===== src/rtl/ctrl_pkg.sv =====
// Shared types and encodings for the multicycle main control FSM.
// Imported by ctrl_out_decode and multicycle_ctrl.
package ctrl_pkg;

   typedef enum logic [3:0] {
      S_IDLE,
      S_FETCH,
      S_DECODE,
      S_MEM_ADDR,
      S_MEM_RD,
      S_MEM_WB,
      S_MEM_WR,
      S_EXEC,
      S_R_WB,
      S_BRANCH,
      S_ADDI_EX,
      S_ADDI_WB,
      S_JUMP
   } ctrl_state_t;

   // Opcodes as 6-bit values; users zero-extend them to their opcode width.
   localparam logic [5:0] OP_RTYPE = 6'b000000;
   localparam logic [5:0] OP_LW    = 6'b100011;
   localparam logic [5:0] OP_SW    = 6'b101011;
   localparam logic [5:0] OP_BEQ   = 6'b000100;
   localparam logic [5:0] OP_BNE   = 6'b000101;
   localparam logic [5:0] OP_ADDI  = 6'b001000;
   localparam logic [5:0] OP_J     = 6'b000010;

   localparam logic [1:0] ALUOP_ADD   = 2'b00;
   localparam logic [1:0] ALUOP_SUB   = 2'b01;
   localparam logic [1:0] ALUOP_FUNCT = 2'b10;

   localparam logic [1:0] PCSRC_ALU    = 2'b00;
   localparam logic [1:0] PCSRC_ALUOUT = 2'b01;
   localparam logic [1:0] PCSRC_JUMP   = 2'b10;

   localparam logic [1:0] ALUB_REG   = 2'b00;
   localparam logic [1:0] ALUB_ONE   = 2'b01;
   localparam logic [1:0] ALUB_IMM   = 2'b10;
   localparam logic [1:0] ALUB_SHIFT = 2'b11;

   typedef struct packed {
      logic       pc_write;
      logic       pc_write_cond;
      logic       branch_ne;
      logic [1:0] pc_source;
      logic       iord;
      logic       mem_read;
      logic       mem_write;
      logic       ir_write;
      logic       mem_to_reg;
      logic       reg_dst;
      logic       reg_write;
      logic       alu_src_a;
      logic [1:0] alu_src_b;
      logic [1:0] alu_op;
      logic       instr_done;
      logic       illegal_op;
   } ctrl_sigs_t;

   // States that hold a memory access open until mem_ready.
   function automatic logic is_mem_wait(input ctrl_state_t s);
      return (s == S_FETCH) || (s == S_MEM_RD) || (s == S_MEM_WR);
   endfunction

endpackage


===== src/rtl/ctrl_out_decode.sv =====
// Combinational control-output map from FSM state, opcode and mem_ready.
// Memory-completion outputs are gated by mem_ready in the stall states.
module ctrl_out_decode
   import ctrl_pkg::*;
#(
   parameter int OP_W = 6
) (
   input  ctrl_state_t       state_i,
   input  logic [OP_W-1:0]   op_i,
   input  logic              mem_ready_i,
   output ctrl_sigs_t        sigs_o
);

   localparam logic [OP_W-1:0] C_R    = OP_W'(OP_RTYPE);
   localparam logic [OP_W-1:0] C_LW   = OP_W'(OP_LW);
   localparam logic [OP_W-1:0] C_SW   = OP_W'(OP_SW);
   localparam logic [OP_W-1:0] C_BEQ  = OP_W'(OP_BEQ);
   localparam logic [OP_W-1:0] C_BNE  = OP_W'(OP_BNE);
   localparam logic [OP_W-1:0] C_ADDI = OP_W'(OP_ADDI);
   localparam logic [OP_W-1:0] C_J    = OP_W'(OP_J);

   logic op_known;

   assign op_known = (op_i == C_R) || (op_i == C_LW) || (op_i == C_SW) ||
                     (op_i == C_BEQ) || (op_i == C_BNE) || (op_i == C_ADDI) ||
                     (op_i == C_J);

   always_comb begin
      sigs_o = '0;
      case (state_i)
         S_FETCH: begin
            sigs_o.mem_read  = 1'b1;
            sigs_o.alu_src_b = ALUB_ONE;
            sigs_o.alu_op    = ALUOP_ADD;
            sigs_o.pc_source = PCSRC_ALU;
            sigs_o.ir_write  = mem_ready_i;
            sigs_o.pc_write  = mem_ready_i;
         end
         S_DECODE: begin
            sigs_o.alu_src_b  = ALUB_SHIFT;
            sigs_o.alu_op     = ALUOP_ADD;
            sigs_o.illegal_op = ~op_known;
         end
         S_MEM_ADDR, S_ADDI_EX: begin
            sigs_o.alu_src_a = 1'b1;
            sigs_o.alu_src_b = ALUB_IMM;
            sigs_o.alu_op    = ALUOP_ADD;
         end
         S_MEM_RD: begin
            sigs_o.mem_read = 1'b1;
            sigs_o.iord     = 1'b1;
         end
         S_MEM_WB: begin
            sigs_o.reg_write  = 1'b1;
            sigs_o.mem_to_reg = 1'b1;
            sigs_o.instr_done = 1'b1;
         end
         S_MEM_WR: begin
            sigs_o.mem_write  = 1'b1;
            sigs_o.iord       = 1'b1;
            sigs_o.instr_done = mem_ready_i;
         end
         S_EXEC: begin
            sigs_o.alu_src_a = 1'b1;
            sigs_o.alu_src_b = ALUB_REG;
            sigs_o.alu_op    = ALUOP_FUNCT;
         end
         S_R_WB: begin
            sigs_o.reg_write  = 1'b1;
            sigs_o.reg_dst    = 1'b1;
            sigs_o.instr_done = 1'b1;
         end
         S_BRANCH: begin
            sigs_o.alu_src_a     = 1'b1;
            sigs_o.alu_src_b     = ALUB_REG;
            sigs_o.alu_op        = ALUOP_SUB;
            sigs_o.pc_write_cond = 1'b1;
            sigs_o.pc_source     = PCSRC_ALUOUT;
            sigs_o.branch_ne     = (op_i == C_BNE);
            sigs_o.instr_done    = 1'b1;
         end
         S_ADDI_WB: begin
            sigs_o.reg_write  = 1'b1;
            sigs_o.instr_done = 1'b1;
         end
         S_JUMP: begin
            sigs_o.pc_write   = 1'b1;
            sigs_o.pc_source  = PCSRC_JUMP;
            sigs_o.instr_done = 1'b1;
         end
         default: ;
      endcase
   end

endmodule


===== src/rtl/multicycle_ctrl.sv =====
// Multicycle main control FSM: state register, sequencing, memory stall timeout.
// Optional performance counters enabled by defining CTRL_PERF_CNT_EN.
module multicycle_ctrl
   import ctrl_pkg::*;
#(
   parameter int OP_W        = 6,
   parameter int MEM_TIMEOUT = 255,
   parameter int CNT_W       = 32
) (
   input  logic              clk,
   input  logic              reset,
   input  logic [OP_W-1:0]   op,
   input  logic              mem_ready,
   output logic              pc_write,
   output logic              pc_write_cond,
   output logic              branch_ne,
   output logic [1:0]        pc_source,
   output logic              iord,
   output logic              mem_read,
   output logic              mem_write,
   output logic              ir_write,
   output logic              mem_to_reg,
   output logic              reg_dst,
   output logic              reg_write,
   output logic              alu_src_a,
   output logic [1:0]        alu_src_b,
   output logic [1:0]        alu_op,
   output logic              instr_done,
   output logic              illegal_op,
   output logic              mem_err,
   output logic [CNT_W-1:0]  cycle_cnt,
   output logic [CNT_W-1:0]  instr_cnt,
   output ctrl_state_t       state_dbg
);

   localparam int WAIT_W = (MEM_TIMEOUT < 2) ? 1 : $clog2(MEM_TIMEOUT + 1);

   localparam logic [OP_W-1:0] C_R    = OP_W'(OP_RTYPE);
   localparam logic [OP_W-1:0] C_LW   = OP_W'(OP_LW);
   localparam logic [OP_W-1:0] C_SW   = OP_W'(OP_SW);
   localparam logic [OP_W-1:0] C_BEQ  = OP_W'(OP_BEQ);
   localparam logic [OP_W-1:0] C_BNE  = OP_W'(OP_BNE);
   localparam logic [OP_W-1:0] C_ADDI = OP_W'(OP_ADDI);
   localparam logic [OP_W-1:0] C_J    = OP_W'(OP_J);

   ctrl_state_t       state_q, state_d;
   logic [WAIT_W-1:0] wait_q, wait_d;
   logic              stalling;
   logic              timeout;
   ctrl_sigs_t        sigs;

   assign stalling = is_mem_wait(state_q) && !mem_ready;
   assign timeout  = stalling && (MEM_TIMEOUT != 0) &&
                     (wait_q == WAIT_W'(MEM_TIMEOUT));

   always_ff @(posedge clk or posedge reset) begin
      if (reset) begin
         state_q <= S_IDLE;
         wait_q  <= '0;
      end else begin
         state_q <= state_d;
         wait_q  <= wait_d;
      end
   end

   // Counter is zero on entry to every stall state, including FETCH re-entry after an abort.
   always_comb begin
      wait_d = '0;
      if (stalling && !timeout) wait_d = wait_q + 1'b1;
   end

   always_comb begin
      state_d = state_q;
      case (state_q)
         S_IDLE:     state_d = S_FETCH;
         S_FETCH:    if (mem_ready) state_d = S_DECODE;
         S_DECODE: begin
            if (op == C_R)                      state_d = S_EXEC;
            else if (op == C_LW || op == C_SW)  state_d = S_MEM_ADDR;
            else if (op == C_BEQ || op == C_BNE) state_d = S_BRANCH;
            else if (op == C_ADDI)              state_d = S_ADDI_EX;
            else if (op == C_J)                 state_d = S_JUMP;
            else                                state_d = S_FETCH;
         end
         S_MEM_ADDR: state_d = (op == C_SW) ? S_MEM_WR : S_MEM_RD;
         S_MEM_RD: begin
            if (mem_ready)    state_d = S_MEM_WB;
            else if (timeout) state_d = S_FETCH;
         end
         S_MEM_WR: if (mem_ready || timeout) state_d = S_FETCH;
         S_EXEC:     state_d = S_R_WB;
         S_ADDI_EX:  state_d = S_ADDI_WB;
         S_MEM_WB, S_R_WB, S_BRANCH, S_ADDI_WB, S_JUMP: state_d = S_FETCH;
         default:    state_d = S_IDLE;
      endcase
   end

   ctrl_out_decode #(.OP_W(OP_W)) u_decode (
      .state_i     (state_q),
      .op_i        (op),
      .mem_ready_i (mem_ready),
      .sigs_o      (sigs)
   );

   assign pc_write      = sigs.pc_write;
   assign pc_write_cond = sigs.pc_write_cond;
   assign branch_ne     = sigs.branch_ne;
   assign pc_source     = sigs.pc_source;
   assign iord          = sigs.iord;
   assign mem_read      = sigs.mem_read;
   assign mem_write     = sigs.mem_write;
   assign ir_write      = sigs.ir_write;
   assign mem_to_reg    = sigs.mem_to_reg;
   assign reg_dst       = sigs.reg_dst;
   assign reg_write     = sigs.reg_write;
   assign alu_src_a     = sigs.alu_src_a;
   assign alu_src_b     = sigs.alu_src_b;
   assign alu_op        = sigs.alu_op;
   assign instr_done    = sigs.instr_done;
   assign illegal_op    = sigs.illegal_op;
   assign mem_err       = timeout;
   assign state_dbg     = state_q;

`ifdef CTRL_PERF_CNT_EN
   logic [CNT_W-1:0] cycle_q, cycle_d;
   logic [CNT_W-1:0] instr_q, instr_d;

   assign cycle_d = cycle_q + CNT_W'(1);
   assign instr_d = instr_q + CNT_W'(sigs.instr_done);

   always_ff @(posedge clk or posedge reset) begin
      if (reset) begin
         cycle_q <= '0;
         instr_q <= '0;
      end else begin
         cycle_q <= cycle_d;
         instr_q <= instr_d;
      end
   end

   assign cycle_cnt = cycle_q;
   assign instr_cnt = instr_q;
`else
   assign cycle_cnt = '0;
   assign instr_cnt = '0;
`endif

endmodule

===== config.mk =====
export PLATFORM = asap7
export DESIGN_NAME = multicycle_ctrl
export DESIGN_NICKNAME = d
export VERILOG_FILES = /design/src/rtl/ctrl_pkg.sv /design/src/rtl/ctrl_out_decode.sv /design/src/rtl/multicycle_ctrl.sv
export SDC_FILE = /design/constraint.sdc
export NUM_CORES = 1
export LEC_CHECK = 0
export ABC_CLOCK_PERIOD_IN_PS = 480
export BUFFER_PORTS_ARGS = -buffer_cell BUFx4_ASAP7_75t_R
export CAP_MARGIN = 20
export CELL_PAD_IN_SITES_DETAIL_PLACEMENT = 0
export CELL_PAD_IN_SITES_GLOBAL_PLACEMENT = 2
export CORE_UTILIZATION = 25
export CORNER = TC
export DETAILED_ROUTE_END_ITERATION = 6
export PLACE_DENSITY_LB_ADDON = 0.08
export SLEW_MARGIN = 20
export SYNTH_ARGS = -nofsm -noshare
export SYNTH_HDL_FRONTEND = slang
export SYNTH_SLANG_ARGS = --single-unit
export TNS_END_PERCENT = 5

===== constraint.sdc =====
# times in ps, capacitances in fF
create_clock -name clk -period 480 [get_ports clk]
set_input_delay 24 -clock clk [delete_from_list [all_inputs] [get_ports clk]]
set_output_delay 24 -clock clk [all_outputs]
set_load 0.5 [all_outputs]

==> flow_metrics.py, run 1 <==
metrics = {
    "timing": {
        "final.min_clock_period_ps": 335,
        "min_period_over_period": 0.698,
        "rsz0062_at_grt": "false",
        "setup_tns_ps": 0,
        "setup-violations-final": 0,
        "worst_hold_slack_ps": 10.7,
        "max_slew.worst_pin.slew_ps": 130,
        "fmax_ghz": 2.98,
        "worst_clock_skew_ps": 3.49,
        "finalHoldViolCount": 0,
        "drv_slew": 0,
        "finalWorstSetupSlack_ps": 145,
        "slew_headroom": 0.593,
    },
    "place": {
        "hpwl_microns": 382,
        "dp_slack_ps": 192,
        "post_dp_cell_area_sq_um": 21.7,
        "place.gp.congestion": 0.541,
        "placed_cells": 279,
        "portBuffers": 32,
    },
    "power_and_ir_drop": {
        "ir_drop_mv": 1.91,
        "p_per_area_mw_per_mm2": 8360,
        "p_leak_nw": 16.1,
        "power.total_mw": 0.185,
    },
    "clock_network": {
        "cts_tree": "done",
        "htree_levels": 1,
        "numClockSinks": 12,
        "post-cts-setup-buffer-count": 0,
        "cts_root_buf": "BUFx2",
        "clk_transition_reported_paths_ps": 24,
        "clock_latency_ps": 41,
        "cts_buffers": 3,
        "ctsResizeCount": 0,
        "hold_buffers": 0,
        "cts_max_path_buffers": 2,
    },
    "global_route": {
        "grtUsageTotal": 0.0492,
        "grt_overflow_total": 0,
        "grt_pass1_wl_microns": 708,
        "grt_max_degree": 17,
        "grt_pass1_vias": 1487,
    },
    "final_layout": {
        "utilization": 0.306,
        "drive_gt1_frac": 0.285,
        "nets": 231,
        "final_area_sq_um": 22.1,
        "antenna_cells": 0,
        "syn2layout_area_growth_pct": 17.6,
        "fin_cells": 283,
    },
    "worst_setup_path": {
        "crit_buf_inv": 2,
        "reg2reg_to": "state_dbg[1]",
        "reg2reg_slack_ps": 208,
        "start_kind": "register",
        "slowest_stage": "DFFASRHQNx1",
        "crit_required_ps": 456,
        "crit_type": "register to output pin",
        "r2r_cells": 5,
        "path_depth": 5,
        "r2r_start": "state_dbg[3]",
        "path_cells": "INVx2 > AND3x1 > OA211x2 > AND2x2 > BUFx4",
        "crit_fanout": 15,
        "end_kind": "output pin",
        "critPathMaxStageDelay_ps": 109,
        "arrival_ps": 311,
        "worst_path_dominant_cell_family": "flip-flops",
    },
    "drt": {
        "wl_per_cell_microns": 1.62,
        "avgViaCountPerCell": 5.13,
        "m2Wirelength_microns": 159,
        "vias": 1451,
        "antenna_left": 0,
        "drt_iter0_markers": 59,
        "first_pass_iters": 3,
        "wl_m3_microns": 191,
        "route.detailed.drc": 0,
        "wl_m4_microns": 62,
        "finalWirelength_microns": 459,
    },
    "job": {
        "maxCapViolCount": 0,
    },
    "outcome": {
        "outcome": "complete, no violations",
    },
    "die": {
        "rows": 31,
        "die_w_microns": 10.7,
        "io_pins": 97,
        "die_h_microns": 10.7,
        "start_util": 0.260,
        "die_area_sq_um": 114,
        "core_sq_um": 72.3,
    },
    "synth": {
        "synth_ff_type": "DFFASRHQNx1",
        "ys_seq_area_frac": 0.242,
        "yosysMostFrequentCell": "BUFx2",
        "async_reset_ff_frac": 1.00,
        "synth_cell_types": 27,
        "yosys.area.top_type_share": 0.287,
        "yosys.area.top_type": "BUFx2",
        "synth_commonest_cells": "74 x BUFx2, 18 x AND3x1, 14 x AO21x1",
        "netlist_area_sq_um": 18.8,
        "synthTopCellsByArea": "BUFx2 29%, DFFASRHQNx1 24%, AND3x1 8.4%, AO21x1 6.5%, AND2x2 4.2%",
        "yosysWarnings": 1,
        "synth_seq_cells": 12,
        "avgSynthCellArea_sq_um": 0.102,
        "syn-instance-count": 185,
    },
    "worst_hold_path": {
        "min_path_type": "input pin to async pin",
    },
}
==> registers in the layout (all words and copies together), names as in the netlist <==
signal	cells
wait_q	8
state_dbg	4
==> how the worst max path moves through the flow <==
stage	start	to	slack, ps
6_report	state_dbg[0]	mem_err	145
5_1_grt	state_dbg[0]	mem_err	129
2_1_floorplan	wait_q[0]	wait_q[7]	227
3_3_place_gp	state_dbg[0]	mem_err	190
3_5_place_dp	state_dbg[0]	mem_err	192
4_1_cts	state_dbg[0]	mem_err	142
==> cell families after synthesis <==
logic type | count (synthesis) | share of synthesized area
xor+xnor | 3 | 0.0256
simple gates | 56 | 0.272
flops | 12 | 0.242
compound gates | 26 | 0.138
buf+inv | 86 | 0.317
other cells | 2 | 0.00465
==> area by class of cell <==
| type | count | area (sq um) |
|---|---|---|
| inverters | 12 | 0.569 |
| flip-flops and latches | 12 | 4.55 |
| multi-input cells | 85 | 8.19 |
| well taps | 62 | 1.81 |
| tie cells | 76 | 3.32 |
| fillers | 405 | 50.2 |
| clock buffers | 4 | 0.394 |
| repair buffers | 32 | 3.27 |
==> layer usage <==
layer  part of all wire  up-vias  track usage
M1                    -      542            -
M2                 0.35      733       0.0966
M3                 0.42      124       0.0847
M4                 0.14       52       0.0335
M5                0.098        0       0.0304
M6                    0        0            0
M7                    0        -            0
==> worst reg2reg max path: cells and delay by family, from the launching register on <==
kind	cells	stage delay, ps
buffers and inverters	2	66
DFF	1	93
AOI/OAI and AO/OA	2	49
and+or+nand+nor	1	49
==> power by group <==
part	internal (mW)	switching, mW	leakage (nW)	total, mW
Combinational	0.0696	0.0443	13.9	0.114
Sequential	0.0282	0.0194	1.79	0.0476
Clock	0.0133	0.00993	0.443	0.0233
==> cells in the final DEF, fill, tap and decap left out, drive strengths merged, types with 2 or more instances in the layout <==
| cell type | Yosys | routed |
|---|---|---|
| OA21 | 4 | 4 |
| NAND2 | 6 | 6 |
| AND2 | 9 | 9 |
| XOR2 | 2 | 2 |
| OR2 | 4 | 4 |
| TIEHI | 1 | 12 |
| INV | 12 | 12 |
| DFFASRHQN | 12 | 12 |
| AND4 | 3 | 3 |
| NOR2 | 4 | 4 |
| OR5 | 2 | 2 |
| AO32 | 3 | 3 |
| OR4 | 4 | 4 |
| OAI21 | 2 | 2 |
| AO21 | 14 | 14 |
| BUF | 74 | 36 |
| OR3 | 5 | 5 |
| TIELO | 1 | 64 |
| AND3 | 19 | 19 |
Note: power is estimated with default switching activity, not from simulation.
==> run 2: changes to the inputs <==
ABC_CLOCK_PERIOD_IN_PS = 324   (was 480)
CORE_UTILIZATION = 23   (was 25)
clock period = 324 ps   (was 480 ps; I/O delays follow)
==> flow_metrics.py, run 2 (synthesized netlist as in run 1, its figures left out) <==
metrics = {
    "outcome": {
        "outcome": "complete, no violations",
    },
    "drt": {
        "wl_per_cell_microns": 1.62,
        "wl_m3_microns": 216,
        "drt_iter0_markers": 44,
        "top_layer_used": "M5",
        "m2Wirelength_microns": 158,
        "antenna_left": 0,
        "finalWirelength_microns": 471,
        "wl_m4_microns": 46,
        "first_pass_iters": 2,
        "avgViaCountPerCell": 5.11,
        "vias": 1482,
        "route.detailed.drc": 0,
    },
    "die": {
        "core_sq_um": 79.9,
        "rows": 33,
        "die_w_microns": 11.0,
        "io_pins": 97,
        "start_util": 0.235,
        "die_h_microns": 11.0,
        "die_area_sq_um": 122,
    },
    "timing": {
        "setup_tns_ps": 0,
        "final.min_clock_period_ps": 285,
        "drv_slew": 0,
        "slew_headroom": 0.671,
        "rsz0062_at_grt": "false",
        "fmax_ghz": 3.51,
        "worst_clock_skew_ps": 2.82,
        "worst_hold_slack_ps": 4.25,
        "setup-violations-final": 0,
        "max_slew.worst_pin.slew_ps": 105,
        "finalHoldViolCount": 0,
        "min_period_over_period": 0.879,
    },
    "clock_network": {
        "cts_tree": "done",
        "cts_buffers": 3,
        "ctsResizeCount": 0,
        "hold_buffers": 0,
        "clock_latency_ps": 40,
        "clk_transition_reported_paths_ps": 21,
        "htree_levels": 1,
        "numClockSinks": 12,
        "cts_root_buf": "BUFx2",
        "cts_max_path_buffers": 2,
        "post-cts-setup-buffer-count": 0,
    },
    "power_and_ir_drop": {
        "ir_drop_mv": 1.40,
        "p_int_mw": 0.160,
        "comb_power_share": 0.718,
        "sw_frac_of_total": 0.407,
        "switchingPower_mw": 0.110,
        "p_seq_frac": 0.198,
        "power.total_mw": 0.271,
        "p_per_area_mw_per_mm2": 12100,
        "clock_power_share": 0.084,
        "p_leak_nw": 16.4,
    },
    "final_layout": {
        "regArea_sq_um": 4.55,
        "largest-register": "wait_q",
        "final_area_sq_um": 22.4,
        "fin_cells": 290,
        "multi_input_area_sq_um": 8.19,
        "drive_gt1_frac": 0.295,
        "nets": 235,
        "final_common_cell": "TIELOx1",
        "nFillCells": 434,
        "largest_reg_flops": 8,
        "syn2layout_area_growth_pct": 19.2,
        "antenna_cells": 0,
        "layout_common_cells": "64 x TIELOx1, 32 x BUFx4, 18 x AND3x1",
    },
    "worst_setup_path": {
        "end_kind": "output pin",
        "worst_path_dominant_cell_family": "flip-flops",
        "path_cells": "INVx2 > AND3x1 > OA211x2 > AND2x2 > BUFx4",
        "crit_type": "register to output pin",
        "start_kind": "register",
        "crit_buf_inv": 2,
        "crit_fanout": 9,
        "arrival_ps": 268,
        "crit_required_ps": 308,
        "slowest_stage": "DFFASRHQNx1",
        "critPathMaxStageDelay_ps": 81,
    },
    "place": {
        "placed_cells": 287,
        "post_dp_cell_area_sq_um": 22.2,
        "hpwl_microns": 396,
        "place.gp.congestion": 0.518,
        "portBuffers": 32,
    },
    "job": {
        "maxCapViolCount": 0,
    },
    "worst_hold_path": {
        "min_path_type": "input pin to async pin",
    },
    "global_route": {
        "grt_pass1_vias": 1498,
        "grt_pass1_wl_microns": 737,
        "grt_overflow_total": 0,
        "grtUsageTotal": 0.0467,
        "grt_max_degree": 13,
    },
}
run 2: cell type report:
type | instances | share of cell area
tie cells | 76 | 0.148
multi-input cells | 85 | 0.366
inverters | 12 | 0.0254
flip-flops and latches | 12 | 0.203
clock buffers | 3 | 0.00977
repair buffers | 36 | 0.161
well taps | 66 | 0.0859
run 2: power by group through the flow:
stage | Sequential, mW | Clock (mW) | Combinational, mW
floorplan | 0.0509 | 0 | 0.146
global placement | 0.0543 | 0 | 0.196
detailed placement | 0.0546 | 0 | 0.196
CTS | 0.0538 | 0.0235 | 0.197
global route | 0.0546 | 0.0247 | 0.207
finish | 0.0536 | 0.0229 | 0.194
run 2: final timing paths:
| kind | from | end | slack, ps | cells after the start |
|---|---|---|---|---|
| max | state_dbg[0] | mem_err | 39 | 5 |
| min | reset | state_dbg[3] | 4 | 2 |
| max reg2reg | wait_q[0] | wait_q[7] | 57 | 5 |
| min reg2reg | wait_q[3] | wait_q[3] | 71 | 2 |
| max in group asynchronous | reset | wait_q[2] | 297 | 2 |
| min in group clk | mem_ready | state_dbg[2] | 20 | 3 |
run 2: metal layers:
metal	GRT usage	vias to the layer above
M1	-	549
M2	0.0854	748
M3	0.0902	119
M4	0.0246	66
M5	0.0300	0
M6	0	0
M7	0	-
run 2: stage by stage:
stage / setup slack, ps / util
2_1_floorplan: 70.9 / -
3_3_place_gp: 65.3 / 0.278
3_5_place_dp: 60.3 / 0.278
4_1_cts: 36.9 / 0.280
5_1_grt: 26.9 / 0.280
6_report: 39.3 / 0.280
